[src/rtl/bldc_pkg.sv]
// bldc_pkg: drive-sequencer state type and default constants shared by the BLDC PWM, I2C and drive blocks
package bldc_pkg;
  typedef enum logic [2:0] {S_IDLE, S_RUN, S_DEAD, S_BRAKE, S_FAULT} drv_state_t;
  localparam int DUTY_W            = 8;
  localparam int RAMP_DIV_DEF      = 256;
  localparam int DEADTIME_DEF      = 64;
  localparam int STALL_MIN_DEF     = 32;
  localparam int STALL_TIMEOUT_DEF = 65535;
endpackage

[src/rtl/bldc_stall_watchdog.sv]
// bldc_stall_watchdog: counts armed clocks without an encoder tick and flags a stall
// Ports: clk/rst; arm enables counting; tick clears the count; trip is high on the
//   TIMEOUT-th consecutive armed tick-free clock, so the owner latches a fault on that edge
module bldc_stall_watchdog #(
  parameter int TIMEOUT = bldc_pkg::STALL_TIMEOUT_DEF
) (
  input  logic clk,
  input  logic rst,
  input  logic arm,
  input  logic tick,
  output logic trip
);
  localparam int CW = $clog2(TIMEOUT + 1);
  logic [CW-1:0] cnt;
  assign trip = arm && !tick && cnt == CW'(TIMEOUT - 1);
  always_ff @(posedge clk)
    if (rst || !arm || tick) cnt <= '0;
    else if (cnt != CW'(TIMEOUT)) cnt <= cnt + 1'b1;
endmodule

[src/rtl/bldc_drive_sequencer.sv]
// bldc_drive_sequencer: ramps PWM duty toward the commanded target, inserts dead time before reversal, brakes, latches stall faults
// Ports: clk/rst; cmd_valid/cmd_ready with cmd_duty/cmd_dir/cmd_brake carry the target;
//   enc_tick encoder edge pulse; fault_clr clears a latched fault;
//   pwm_duty/pwm_dir/pwm_en/brake drive the bridge; fault flags a stall; busy flags ramp or dead time
module bldc_drive_sequencer #(
  parameter int DUTY_W        = bldc_pkg::DUTY_W,
  parameter int RAMP_DIV      = bldc_pkg::RAMP_DIV_DEF,
  parameter int DEADTIME      = bldc_pkg::DEADTIME_DEF,
  parameter int STALL_MIN     = bldc_pkg::STALL_MIN_DEF,
  parameter int STALL_TIMEOUT = bldc_pkg::STALL_TIMEOUT_DEF
) (
  input  logic              clk,
  input  logic              rst,
  input  logic              cmd_valid,
  output logic              cmd_ready,
  input  logic [DUTY_W-1:0] cmd_duty,
  input  logic              cmd_dir,
  input  logic              cmd_brake,
  input  logic              enc_tick,
  input  logic              fault_clr,
  output logic [DUTY_W-1:0] pwm_duty,
  output logic              pwm_dir,
  output logic              pwm_en,
  output logic              brake,
  output logic              fault,
  output logic              busy
);
  import bldc_pkg::*;
  localparam int PW = $clog2(RAMP_DIV + 1);
  localparam int DW = $clog2(DEADTIME + 1);
  drv_state_t state, state_n, idle_next;
  logic [DUTY_W-1:0] duty_n, tgt_duty;
  logic dir_n, tgt_dir, tgt_brake;
  logic [PW-1:0] pre;
  logic [DW-1:0] dcnt;
  logic acc, tc, dead_end, arm, trip;
  assign acc       = cmd_valid && cmd_ready;
  assign tc        = pre == PW'(RAMP_DIV - 1);
  assign dead_end  = dcnt == DW'(DEADTIME - 1);
  assign arm       = state == S_RUN && pwm_duty >= DUTY_W'(STALL_MIN);
  assign idle_next = tgt_duty == '0 ? S_IDLE : tgt_dir == pwm_dir ? S_RUN : S_DEAD;
  assign cmd_ready = state != S_FAULT;
  assign pwm_en    = state == S_RUN;
  assign brake     = state == S_BRAKE;
  assign fault     = state == S_FAULT;
  assign busy      = pwm_duty != tgt_duty || state == S_DEAD;
  bldc_stall_watchdog #(.TIMEOUT(STALL_TIMEOUT)) u_wd (
    .clk  (clk),
    .rst  (rst),
    .arm  (arm),
    .tick (enc_tick),
    .trip (trip)
  );
  always_comb begin
    state_n = state;
    duty_n  = pwm_duty;
    dir_n   = pwm_dir;
    case (state)
      S_IDLE: state_n = idle_next;
      S_RUN:
        if (pwm_duty == '0 && tgt_dir != pwm_dir) state_n = S_DEAD;
        else if (pwm_duty == '0 && tgt_duty == '0) state_n = S_IDLE;
        // a pending reversal always ramps down first; otherwise move toward target
        else if (tc) duty_n = tgt_dir != pwm_dir ? pwm_duty - 1'b1
                            : pwm_duty < tgt_duty ? pwm_duty + 1'b1
                            : pwm_duty > tgt_duty ? pwm_duty - 1'b1 : pwm_duty;
      S_DEAD:
        if (dead_end) begin
          dir_n   = tgt_dir;
          state_n = tgt_duty != '0 ? S_RUN : S_IDLE;
        end
      S_BRAKE: if (!tgt_brake) state_n = idle_next;
      S_FAULT: if (fault_clr) state_n = S_IDLE;
      default: state_n = S_IDLE;
    endcase
    // brake overrides any ramp step; a stall trip overrides everything
    if (acc && cmd_brake) begin
      state_n = S_BRAKE;
      duty_n  = '0;
    end
    if (trip) begin
      state_n = S_FAULT;
      duty_n  = '0;
    end
  end
  always_ff @(posedge clk) begin
    if (rst) begin
      state     <= S_IDLE;
      pwm_duty  <= '0;
      pwm_dir   <= 1'b1;
      tgt_duty  <= '0;
      tgt_dir   <= 1'b0;
      tgt_brake <= 1'b0;
      pre       <= '0;
      dcnt      <= '0;
    end else begin
      state    <= state_n;
      pwm_duty <= duty_n;
      pwm_dir  <= dir_n;
      // both counters sit at zero outside their state so entry always starts clean
      pre      <= state != S_RUN || tc ? '0 : pre + 1'b1;
      dcnt     <= state != S_DEAD ? '0 : dcnt + 1'b1;
      if (trip) begin
        tgt_duty  <= '0;
        tgt_dir   <= 1'b0;
        tgt_brake <= 1'b0;
      end else if (acc) begin
        tgt_duty  <= cmd_brake ? '0 : cmd_duty;
        tgt_dir   <= cmd_brake ? tgt_dir : cmd_dir;
        tgt_brake <= cmd_brake;
      end
    end
  end
endmodule

[config.mk]
export PLATFORM = asap7
export DESIGN_NAME = bldc_drive_sequencer
export DESIGN_NICKNAME = d
export VERILOG_FILES = /design/src/rtl/bldc_pkg.sv /design/src/rtl/bldc_stall_watchdog.sv /design/src/rtl/bldc_drive_sequencer.sv
export SDC_FILE = /design/constraint.sdc
export NUM_CORES = 1
export LEC_CHECK = 0
export BUFFER_PORTS_ARGS = -buffer_cell BUFx3_ASAP7_75t_R
export CORE_ASPECT_RATIO = 0.6
export CORE_MARGIN = 1.2
export CORE_UTILIZATION = 55
export CORNER = BC
export CTS_BUF_LIST = BUFx4_ASAP7_75t_R
export CTS_CLUSTER_DIAMETER = 10
export DETAILED_ROUTE_END_ITERATION = 10
export GPL_TIMING_DRIVEN = 0
export PLACE_DENSITY = 0.76
export REMOVE_ABC_BUFFERS = 1
export SLEW_MARGIN = 30
export SYNTH_ARGS = -nofsm -noshare
export SYNTH_HDL_FRONTEND = slang
export SYNTH_SLANG_ARGS = --single-unit
[constraint.sdc]
# times in ps, capacitances in fF
create_clock -name clk -period 210 [get_ports clk]
set_input_delay 42 -clock clk [delete_from_list [all_inputs] [get_ports clk]]
set_output_delay 42 -clock clk [all_outputs]
set_load 0.5 [all_outputs]
==> results.py, run 1 <==
metrics = {
    "cts": {
        "ctsHoldBuffers": 0,
        "clock_latency_ps": 45,
        "cts_tree": "done",
        "clock-sinks": 54,
        "htree_levels": 2,
        "clkTransAtPathRegs_ps": 23,
        "cts-root-buf": "BUFx4",
        "clock_tree.buffer_depth": 2,
        "cts_buffers": 5,
    },
    "power": {
        "p_leak_nw": 41.1,
        "p_per_area_nw_per_um2": 14100,
        "max-vdd-ir-drop_mv": 5.19,
    },
    "timing": {
        "tightest_slew_ps": 59.7,
        "setup_viol": 20,
        "hold_viol": 0,
        "worst_slack_ps": -25.3,
        "slew_violations": 0,
        "tns_ps": -191,
        "fin_crit_sh": 1.12,
        "skew_ps": 3.45,
        "relSlewSlack": 0.814,
        "rsz0062_at_grt": "yes",
        "period_needed_ps": 235,
        "max_freq_ghz": 4.25,
    },
    "place": {
        "dp.cells": 403,
        "gp_congestion": 0.574,
        "portBuffers": 28,
        "place_area_sq_um": 46.7,
        "dp_hpwl_um": 592,
    },
    "synth": {
        "synth_common_cells": "54 x DFFHQNx1, 41 x AND3x1, 25 x INVx1",
        "syn_inst": 335,
        "synth_seq_cells": 54,
        "synth-async-reset-ratio": 0,
        "yosysTopAreaCellShare": 0.360,
        "synth_most_common_cell": "DFFHQNx1",
        "yosys.area.top_type": "DFFHQNx1",
        "syn_area_sq_um": 43.7,
        "synthTopCellsByArea": "DFFHQNx1 36%, AND3x1 8.2%, NAND2x1 4.8%, XNOR2x2 4.8%, NOR2x1 4.0%",
        "yosysUniqueCellTypes": 40,
        "ys.flop_type": "DFFHQNx1",
        "ys.warnings.count": 1,
        "avgSynthCellArea_sq_um": 0.130,
        "ys_seq_area_frac": 0.360,
    },
    "grt": {
        "grt_pass1_vias": 3069,
        "grt.overflow.total": 0,
        "grt_max_degree": 17,
        "track_usage": 0.0827,
        "grt_pass1_wl_um": 1420,
    },
    "cells_and_area": {
        "insertedDiodeCount": 0,
        "final_area_sq_um": 54.2,
        "fin_util": 0.702,
        "n_fill_cell": 385,
        "nets": 435,
        "finalNonFillerCells": 471,
        "drive_gt1_frac": 0.494,
        "syn2layout_area_growth_pct": 24.1,
    },
    "drt": {
        "viasPerCell": 7.25,
        "m4WireLength_um": 96,
        "drt_iter0_drc": 81,
        "route.m3.wl_um": 395,
        "routed_wl_um": 885,
        "drtAntennaViolNets": 0,
        "drt-m2-wl_um": 382,
        "drc": 0,
        "routedWlPerCell_um": 1.88,
        "vias": 3417,
        "firstDrtPassIters": 3,
    },
    "die": {
        "dieArea_sq_um": 129,
        "fp.dieW_um": 13.9,
        "start_util": 0.565,
        "core_area_sq_um": 77.3,
        "placementRows": 25,
        "num_io_pins": 29,
        "die_h_um": 9.30,
    },
    "setup_path": {
        "worstPathArrival_ps": 193,
        "critPathLaunchType": "register",
        "crit_fanout": 2,
        "required_ps": 168,
        "critPathCaptureType": "output port",
        "worst-setup-path-type": "register to output port",
    },
    "run_status": {
        "violations": "negative setup slack",
        "run_status": "finished, violations left",
    },
    "job": {
        "max_cap_violations": 0,
    },
    "hold_path": {
        "worst_hold_path_type": "primary input to register",
    },
}
-- cells by family after synthesis --
logic type | Yosys count | synth area share
DFF | 54 | 0.360
buffers and inverters | 39 | 0.0504
and+or+nand+nor | 159 | 0.344
AOI/OAI and AO/OA | 63 | 0.172
xor gates and xnor gates | 19 | 0.0698
adders and majority gates | 1 | 0.00300
-- area by class of cell --
type / count / area (sq um) / area share
sequential: 54 / 16.0 / 0.295
tap: 50 / 1.46 / 0.0269
inverter: 29 / 1.44 / 0.0266
timing repair buffer: 87 / 7.96 / 0.147
clock buffer: 5 / 0.510 / 0.00941
multi-input combinational: 243 / 26.7 / 0.492
clock inverter: 3 / 0.204 / 0.00377
-- power by group --
group / internal (mW) / switching [mW]
Sequential: 0.398 / 0.00880
Clock: 0.0647 / 0.130
Combinational: 0.0892 / 0.0761
-- through the flow --
stage,power [mW],worst slack [ps],hold WS [ps]
after floorplan,0.518,-24.5,34.7
after global placement,0.543,-43.1,35.9
after detailed placement,0.544,-43.7,36.3
after CTS,0.745,-23.7,8.43
after global routing,0.785,-29.0,9.15
final,0.766,-25.3,9.21
-- final timing paths --
check	from	to	slack (ps)	depth (start not counted)
setup / recovery	pwm_duty[5]$_SDFFE_PP0P_	busy	-25	5
hold / removal	rst	dcnt[6]$_SDFF_PP0_	9	2
setup reg to reg	state[0]$_SDFFE_PP0P_	pwm_duty[7]$_SDFFE_PP0P_	-16	7
hold reg to reg	u_wd.cnt[15]$_SDFFE_PP0P_	u_wd.cnt[15]$_SDFFE_PP0P_	37	1
-- timing repair --
action | in CTS | in global routing
pin swaps | 29 | 19
gates cloned | 1 | 0
setup endpoints to repair | 25 | 24
setup buffers | 42 | 17
resized for setup | 29 | 10
-- critical path, cell delays in order, from the launching register on --
cell	delay, ps
DFFHQNx2	46
XNOR2x2	23
AND4x2	30
AND5x2	26
NAND2x1	8
BUFx3	14
-- routing by layer --
metal | global-route usage | part of all wire
M7 | 0 | 0
M4 | 0.0252 | 0.11
M2 | 0.213 | 0.43
M5 | 0.0157 | 0.014
M6 | 0 | 0
M3 | 0.148 | 0.45
-- sequential cells by signal, summed over array words and instances, names as in the netlist --
name and cells:
dcnt 7, pwm_duty 8, pwm_dir 1, u_wd.cnt 16, tgt_brake 1, tgt_dir 1
state 3, pre 9, tgt_duty 8
-- placed cells by master, fill, tap and decap left out, types with 9 or more instances in the layout --
cell type  count
AND2x2        11
AND3x1        40
BUFx3         81
DFFHQNx1      39
DFFHQNx2      15
INVx1         21
NAND2x1       23
NOR2x1        18
OA211x2        9
OA21x2        16
OAI21x1       11
OR2x2         10
OR3x1         18
XNOR2x2       13
No activity file was read; power rests on OpenSTA's default activity.
==> run 2, diff against run 1 <==
--- a/config.mk
+++ b/config.mk
@@ -6,7 +6,6 @@
 export NUM_CORES = 1
 export LEC_CHECK = 0
 export BUFFER_PORTS_ARGS = -buffer_cell BUFx3_ASAP7_75t_R
-export CORE_ASPECT_RATIO = 0.6
 export CORE_MARGIN = 1.2
 export CORE_UTILIZATION = 55
 export CORNER = BC
==> run 2 against run 1 <==
  * The flow still finishes with violations (negative setup slack)
  * Count of clock-buffer cells in the layout unchanged
  * Register-to-register slack worse by 3 ps
  * First-iteration DRC count is 21% lower
  * Maximum frequency down 2.0%
  * Die area is 1.1% lower
  * Clock skew increased by 0.87 ps
  * Critical path type unchanged
  * Critical endpoint unchanged
  * Largest power group unchanged
==> results.py, run 2 (same netlist as run 1, synthesis figures left out) <==
metrics = {
    "run_status": {
        "run_status": "finished, violations left",
        "violations": "negative setup slack",
    },
    "timing": {
        "worst_slack_ps": -30.2,
        "hold_ws_ps": 9.80,
        "setup_viol": 11,
        "fin_crit_sh": 1.14,
        "tns_ps": -147,
        "hold_viol": 0,
        "rsz0062_at_grt": "yes",
        "skew_ps": 4.33,
        "period_needed_ps": 240,
        "max_freq_ghz": 4.16,
        "tightest_slew_ps": 70.8,
        "relSlewSlack": 0.779,
        "slew_violations": 0,
    },
    "drt": {
        "firstDrtPassIters": 3,
        "drt_iter0_drc": 64,
        "drtAntennaViolNets": 0,
        "drc": 0,
        "routedWlPerCell_um": 1.78,
        "routed_wl_um": 875,
        "vias": 3377,
        "viasPerCell": 6.88,
    },
    "die": {
        "die_h_um": 11.3,
        "dieArea_sq_um": 128,
        "num_io_pins": 29,
        "start_util": 0.571,
        "placementRows": 32,
        "fp.dieW_um": 11.3,
        "core_area_sq_um": 76.5,
    },
    "grt": {
        "grt_max_degree": 19,
        "track_usage": 0.0814,
        "grt_pass1_wl_um": 1370,
        "grt_pass1_vias": 3061,
        "grt.overflow.total": 0,
    },
    "cts": {
        "clock-sinks": 54,
        "cts-root-buf": "BUFx4",
        "ctsHoldBuffers": 0,
        "clock_latency_ps": 46,
        "cts_tree": "done",
        "cts_buffers": 5,
        "htree_levels": 2,
        "clock_tree.buffer_depth": 2,
        "clkTransAtPathRegs_ps": 25,
    },
    "setup_path": {
        "worst-setup-path-type": "register to output port",
        "worstPathArrival_ps": 198,
        "critPathLaunchType": "register",
        "required_ps": 168,
        "crit_fanout": 3,
        "critPathCaptureType": "output port",
    },
    "power": {
        "power_frac_seq": 0.532,
        "power_frac_clock": 0.271,
        "p_comb_frac": 0.197,
        "max-vdd-ir-drop_mv": 4.28,
        "p_sw_uw": 218,
        "finalPower_uw": 766,
        "switching_share": 0.285,
        "p_per_area_nw_per_um2": 13800,
        "p_leak_nw": 42.7,
        "internal_power_uw": 547,
    },
    "cells_and_area": {
        "insertedDiodeCount": 0,
        "n_fill_cell": 381,
        "final_area_sq_um": 55.5,
        "top_register": "u_wd.cnt",
        "nets": 441,
        "reg_top3": "u_wd.cnt x16, pre x9",
        "layout_common_cells": "87 x BUFx3, 39 x AND3x1, 39 x DFFHQNx1, 23 x NAND2x1, 22 x INVx1",
        "largest_reg_flops": 16,
        "fin_util": 0.726,
        "final_common_cell": "BUFx3",
        "finalNonFillerCells": 491,
        "syn2layout_area_growth_pct": 27.1,
        "drive_gt1_frac": 0.504,
    },
    "place": {
        "dp_hpwl_um": 552,
        "gp_congestion": 0.543,
        "pre_cts_slack_ps": -39.2,
        "portBuffers": 28,
        "dp.cells": 417,
        "place_area_sq_um": 47.1,
    },
    "job": {
        "max_cap_violations": 0,
    },
    "hold_path": {
        "worst_hold_path_type": "primary input to register",
    },
}
## run 2: what timing repair did
action / CTS / global route
resized for setup: 33 / 11
setup buffers: 37 / 28
pin swaps: 19 / 21
gates cloned: 1 / 0
endpoints found under the setup margin: 18 / 24
## run 2: final cells by class
type | instances | area (sq um) | area share
clock inverters | 3 | 0.496 | 0.00893
well taps | 64 | 1.87 | 0.0336
multi-input cells | 243 | 26.8 | 0.482
repair buffers | 93 | 8.46 | 0.152
inverters | 29 | 1.47 | 0.0265
clock buffers | 5 | 0.510 | 0.00919
flip-flops and latches | 54 | 16.0 | 0.288
## run 2: per-layer routing
layer / routed length (um) / global-route usage
M7: 0 / 0
M2: 342 / 0.179
M6: 0 / 0
M3: 458 / 0.175
M4: 54 / 0.0201
M5: 20 / 0.0188
## run 2: power by group through the flow
stage	sequential, mW	clock (mW)	combinational, mW
6_report	0.407	0.208	0.151
5_1_grt	0.408	0.218	0.157
4_1_cts	0.407	0.208	0.136
3_5_place_dp	0.426	0	0.117
3_3_place_gp	0.426	0	0.116
2_1_floorplan	0.425	0	0.0934
## run 2: final timing paths
kind | to | cells past startpoint | from | slack (ps)
setup / recovery | busy | 5 | pwm_duty[4]$_SDFFE_PP0P_ | -30
hold / removal | dcnt[6]$_SDFF_PP0_ | 2 | rst | 10
setup reg to reg | pwm_duty[6]$_SDFFE_PP0P_ | 9 | pwm_duty[3]$_SDFFE_PP0P_ | -19
hold reg to reg | u_wd.cnt[15]$_SDFFE_PP0P_ | 1 | u_wd.cnt[15]$_SDFFE_PP0P_ | 37
## run 2: worst max-delay path: stages (launching register included)
cell and delay [ps]:
DFFHQNx1 48, XNOR2x2 24, AND4x2 29, AND5x2 27, NAND2x1 8, BUFx3 14
==> run 3, diff against run 2 <==
--- a/config.mk
+++ b/config.mk
@@ -14,6 +14,7 @@
 export DETAILED_ROUTE_END_ITERATION = 10
 export GPL_TIMING_DRIVEN = 0
 export PLACE_DENSITY = 0.76
+export RECOVER_POWER = 50
 export REMOVE_ABC_BUFFERS = 1
 export SLEW_MARGIN = 30
 export SYNTH_ARGS = -nofsm -noshare
==> run 3 against run 2 <==
  * Clock skew did not move
  * Register-to-register slack barely moved
  * The run still ends with negative setup slack unresolved
  * Setup slack barely moved
  * Core utilization fell by 0.11 points
  * Critical path depth did not move
  * Critical endpoint unchanged
  * Largest cell class unchanged
==> results.py, run 3 (same netlist as run 1, synthesis figures left out) <==
metrics = {
    "run_status": {
        "run_status": "finished, violations left",
        "violations": "negative setup slack",
    },
    "timing": {
        "hold_ws_ps": 9.80,
        "rsz0062_at_grt": "yes",
        "period_needed_ps": 240,
        "hold_viol": 0,
        "tightest_slew_ps": 70.8,
        "skew_ps": 4.33,
        "slew_violations": 0,
        "max_freq_ghz": 4.16,
        "setup_viol": 10,
        "worst_slack_ps": -30.2,
        "relSlewSlack": 0.779,
        "fin_crit_sh": 1.14,
    },
    "cts": {
        "clkTransAtPathRegs_ps": 25,
        "cts_tree": "done",
        "clock-sinks": 54,
        "clock_tree.buffer_depth": 2,
        "cts-root-buf": "BUFx4",
        "clock_latency_ps": 46,
        "cts_buffers": 5,
        "ctsHoldBuffers": 0,
        "htree_levels": 2,
    },
    "place": {
        "dp_hpwl_um": 552,
        "pre_cts_slack_ps": -39.2,
        "gp_congestion": 0.543,
        "portBuffers": 28,
    },
    "power": {
        "p_leak_nw": 42.4,
        "max-vdd-ir-drop_mv": 4.28,
        "p_per_area_nw_per_um2": 13800,
    },
    "drt": {
        "drt_iter0_drc": 64,
        "viasPerCell": 6.88,
        "firstDrtPassIters": 3,
        "vias": 3379,
        "drtAntennaViolNets": 0,
        "routed_wl_um": 875,
        "routedWlPerCell_um": 1.78,
        "drc": 0,
    },
    "hold_path": {
        "worst_hold_path_type": "primary input to register",
    },
    "die": {
        "num_io_pins": 29,
        "start_util": 0.571,
        "fp.dieW_um": 11.3,
        "die_h_um": 11.3,
        "dieArea_sq_um": 128,
        "core_area_sq_um": 76.5,
        "placementRows": 32,
    },
    "grt": {
        "grt_pass1_vias": 3061,
        "grt_pass1_wl_um": 1370,
        "track_usage": 0.0814,
        "grt.overflow.total": 0,
        "grt_max_degree": 19,
    },
    "setup_path": {
        "critPathMaxStageDelay_ps": 48,
        "critPathBufInv": 1,
        "worstPathArrival_ps": 198,
        "worst-setup-path-type": "register to output port",
        "worstPathCellList": "XNOR2x2, AND4x2, AND5x2, NAND2x1, BUFx3",
        "required_ps": 168,
        "crit_path_top_delay_cell": "DFFHQNx1",
        "critPathLaunchType": "register",
        "critPathCaptureType": "output port",
        "critPathTopFamily": "simple AND/OR/NAND/NOR gates",
        "crit_fanout": 3,
    },
    "cells_and_area": {
        "insertedDiodeCount": 0,
        "syn2layout_area_growth_pct": 26.9,
        "final_common_cell": "BUFx3",
        "largest_reg_flops": 16,
        "top_register": "u_wd.cnt",
        "reg_top3": "u_wd.cnt x16, pre x9",
        "nets": 441,
        "drive_gt1_frac": 0.501,
        "layout_common_cells": "82 x BUFx3, 39 x AND3x1, 39 x DFFHQNx1, 23 x INVx1, 23 x NAND2x1",
    },
    "job": {
        "max_cap_violations": 0,
    },
}
==> run 3: cell type report <==
class                           instances  area (sq um)
Fill cell                             381          21.1
Inverter                               29          1.46
Sequential cell                        54          16.0
Timing Repair Buffer                   93          8.38
Tap cell                               64          1.87
Clock buffer                            5         0.510
Clock inverter                          3         0.496
Multi-Input combinational cell        243          26.8
==> run 3: repair_timing <==
action / 4_1_cts / 5_1_grt
resized for setup: 33 / 11
setup buffers: 37 / 28
gates cloned: 1 / 0
endpoints found under the setup margin: 18 / 24
pin swaps: 19 / 21
endpoints found under the hold margin: 0 / 0
==> run 3: per-layer routing <==
layer	GRT usage	wire, um
M5	0.0188	20
M6	0	0
M2	0.179	341
M3	0.175	458
M7	0	0
M4	0.0201	54
==> run 3: final timing paths <==
kind	start	to	slack [ps]	depth (start not counted)
worst max-delay path	pwm_duty[4]$_SDFFE_PP0P_	busy	-30	5
worst min-delay path	rst	dcnt[6]$_SDFF_PP0_	10	2
worst max register to register	pwm_duty[3]$_SDFFE_PP0P_	pwm_duty[6]$_SDFFE_PP0P_	-19	9
worst min register to register	u_wd.cnt[15]$_SDFFE_PP0P_	u_wd.cnt[15]$_SDFFE_PP0P_	37	1
==> run 3: per-stage QoR <==
stage | total power, mW | instances | cell area, sq um | utilization | setup TNS [ps]
2_1_floorplan | 0.518 | 325 | 42.8 | - | -184
3_3_place_gp | 0.543 | 417 | 47.1 | 0.616 | -349
3_5_place_dp | 0.543 | 417 | 47.1 | 0.616 | -353
4_1_cts | 0.751 | 463 | 52.8 | 0.690 | -93.0
5_1_grt | 0.783 | 491 | 55.4 | 0.724 | -188
6_report | 0.766 | 491 | 55.4 | 0.724 | -144
==> run 3: where the power goes <==
group	internal (mW)	switching, mW
combinational	0.0801	0.0709
clock	0.0691	0.139
sequential	0.398	0.00890
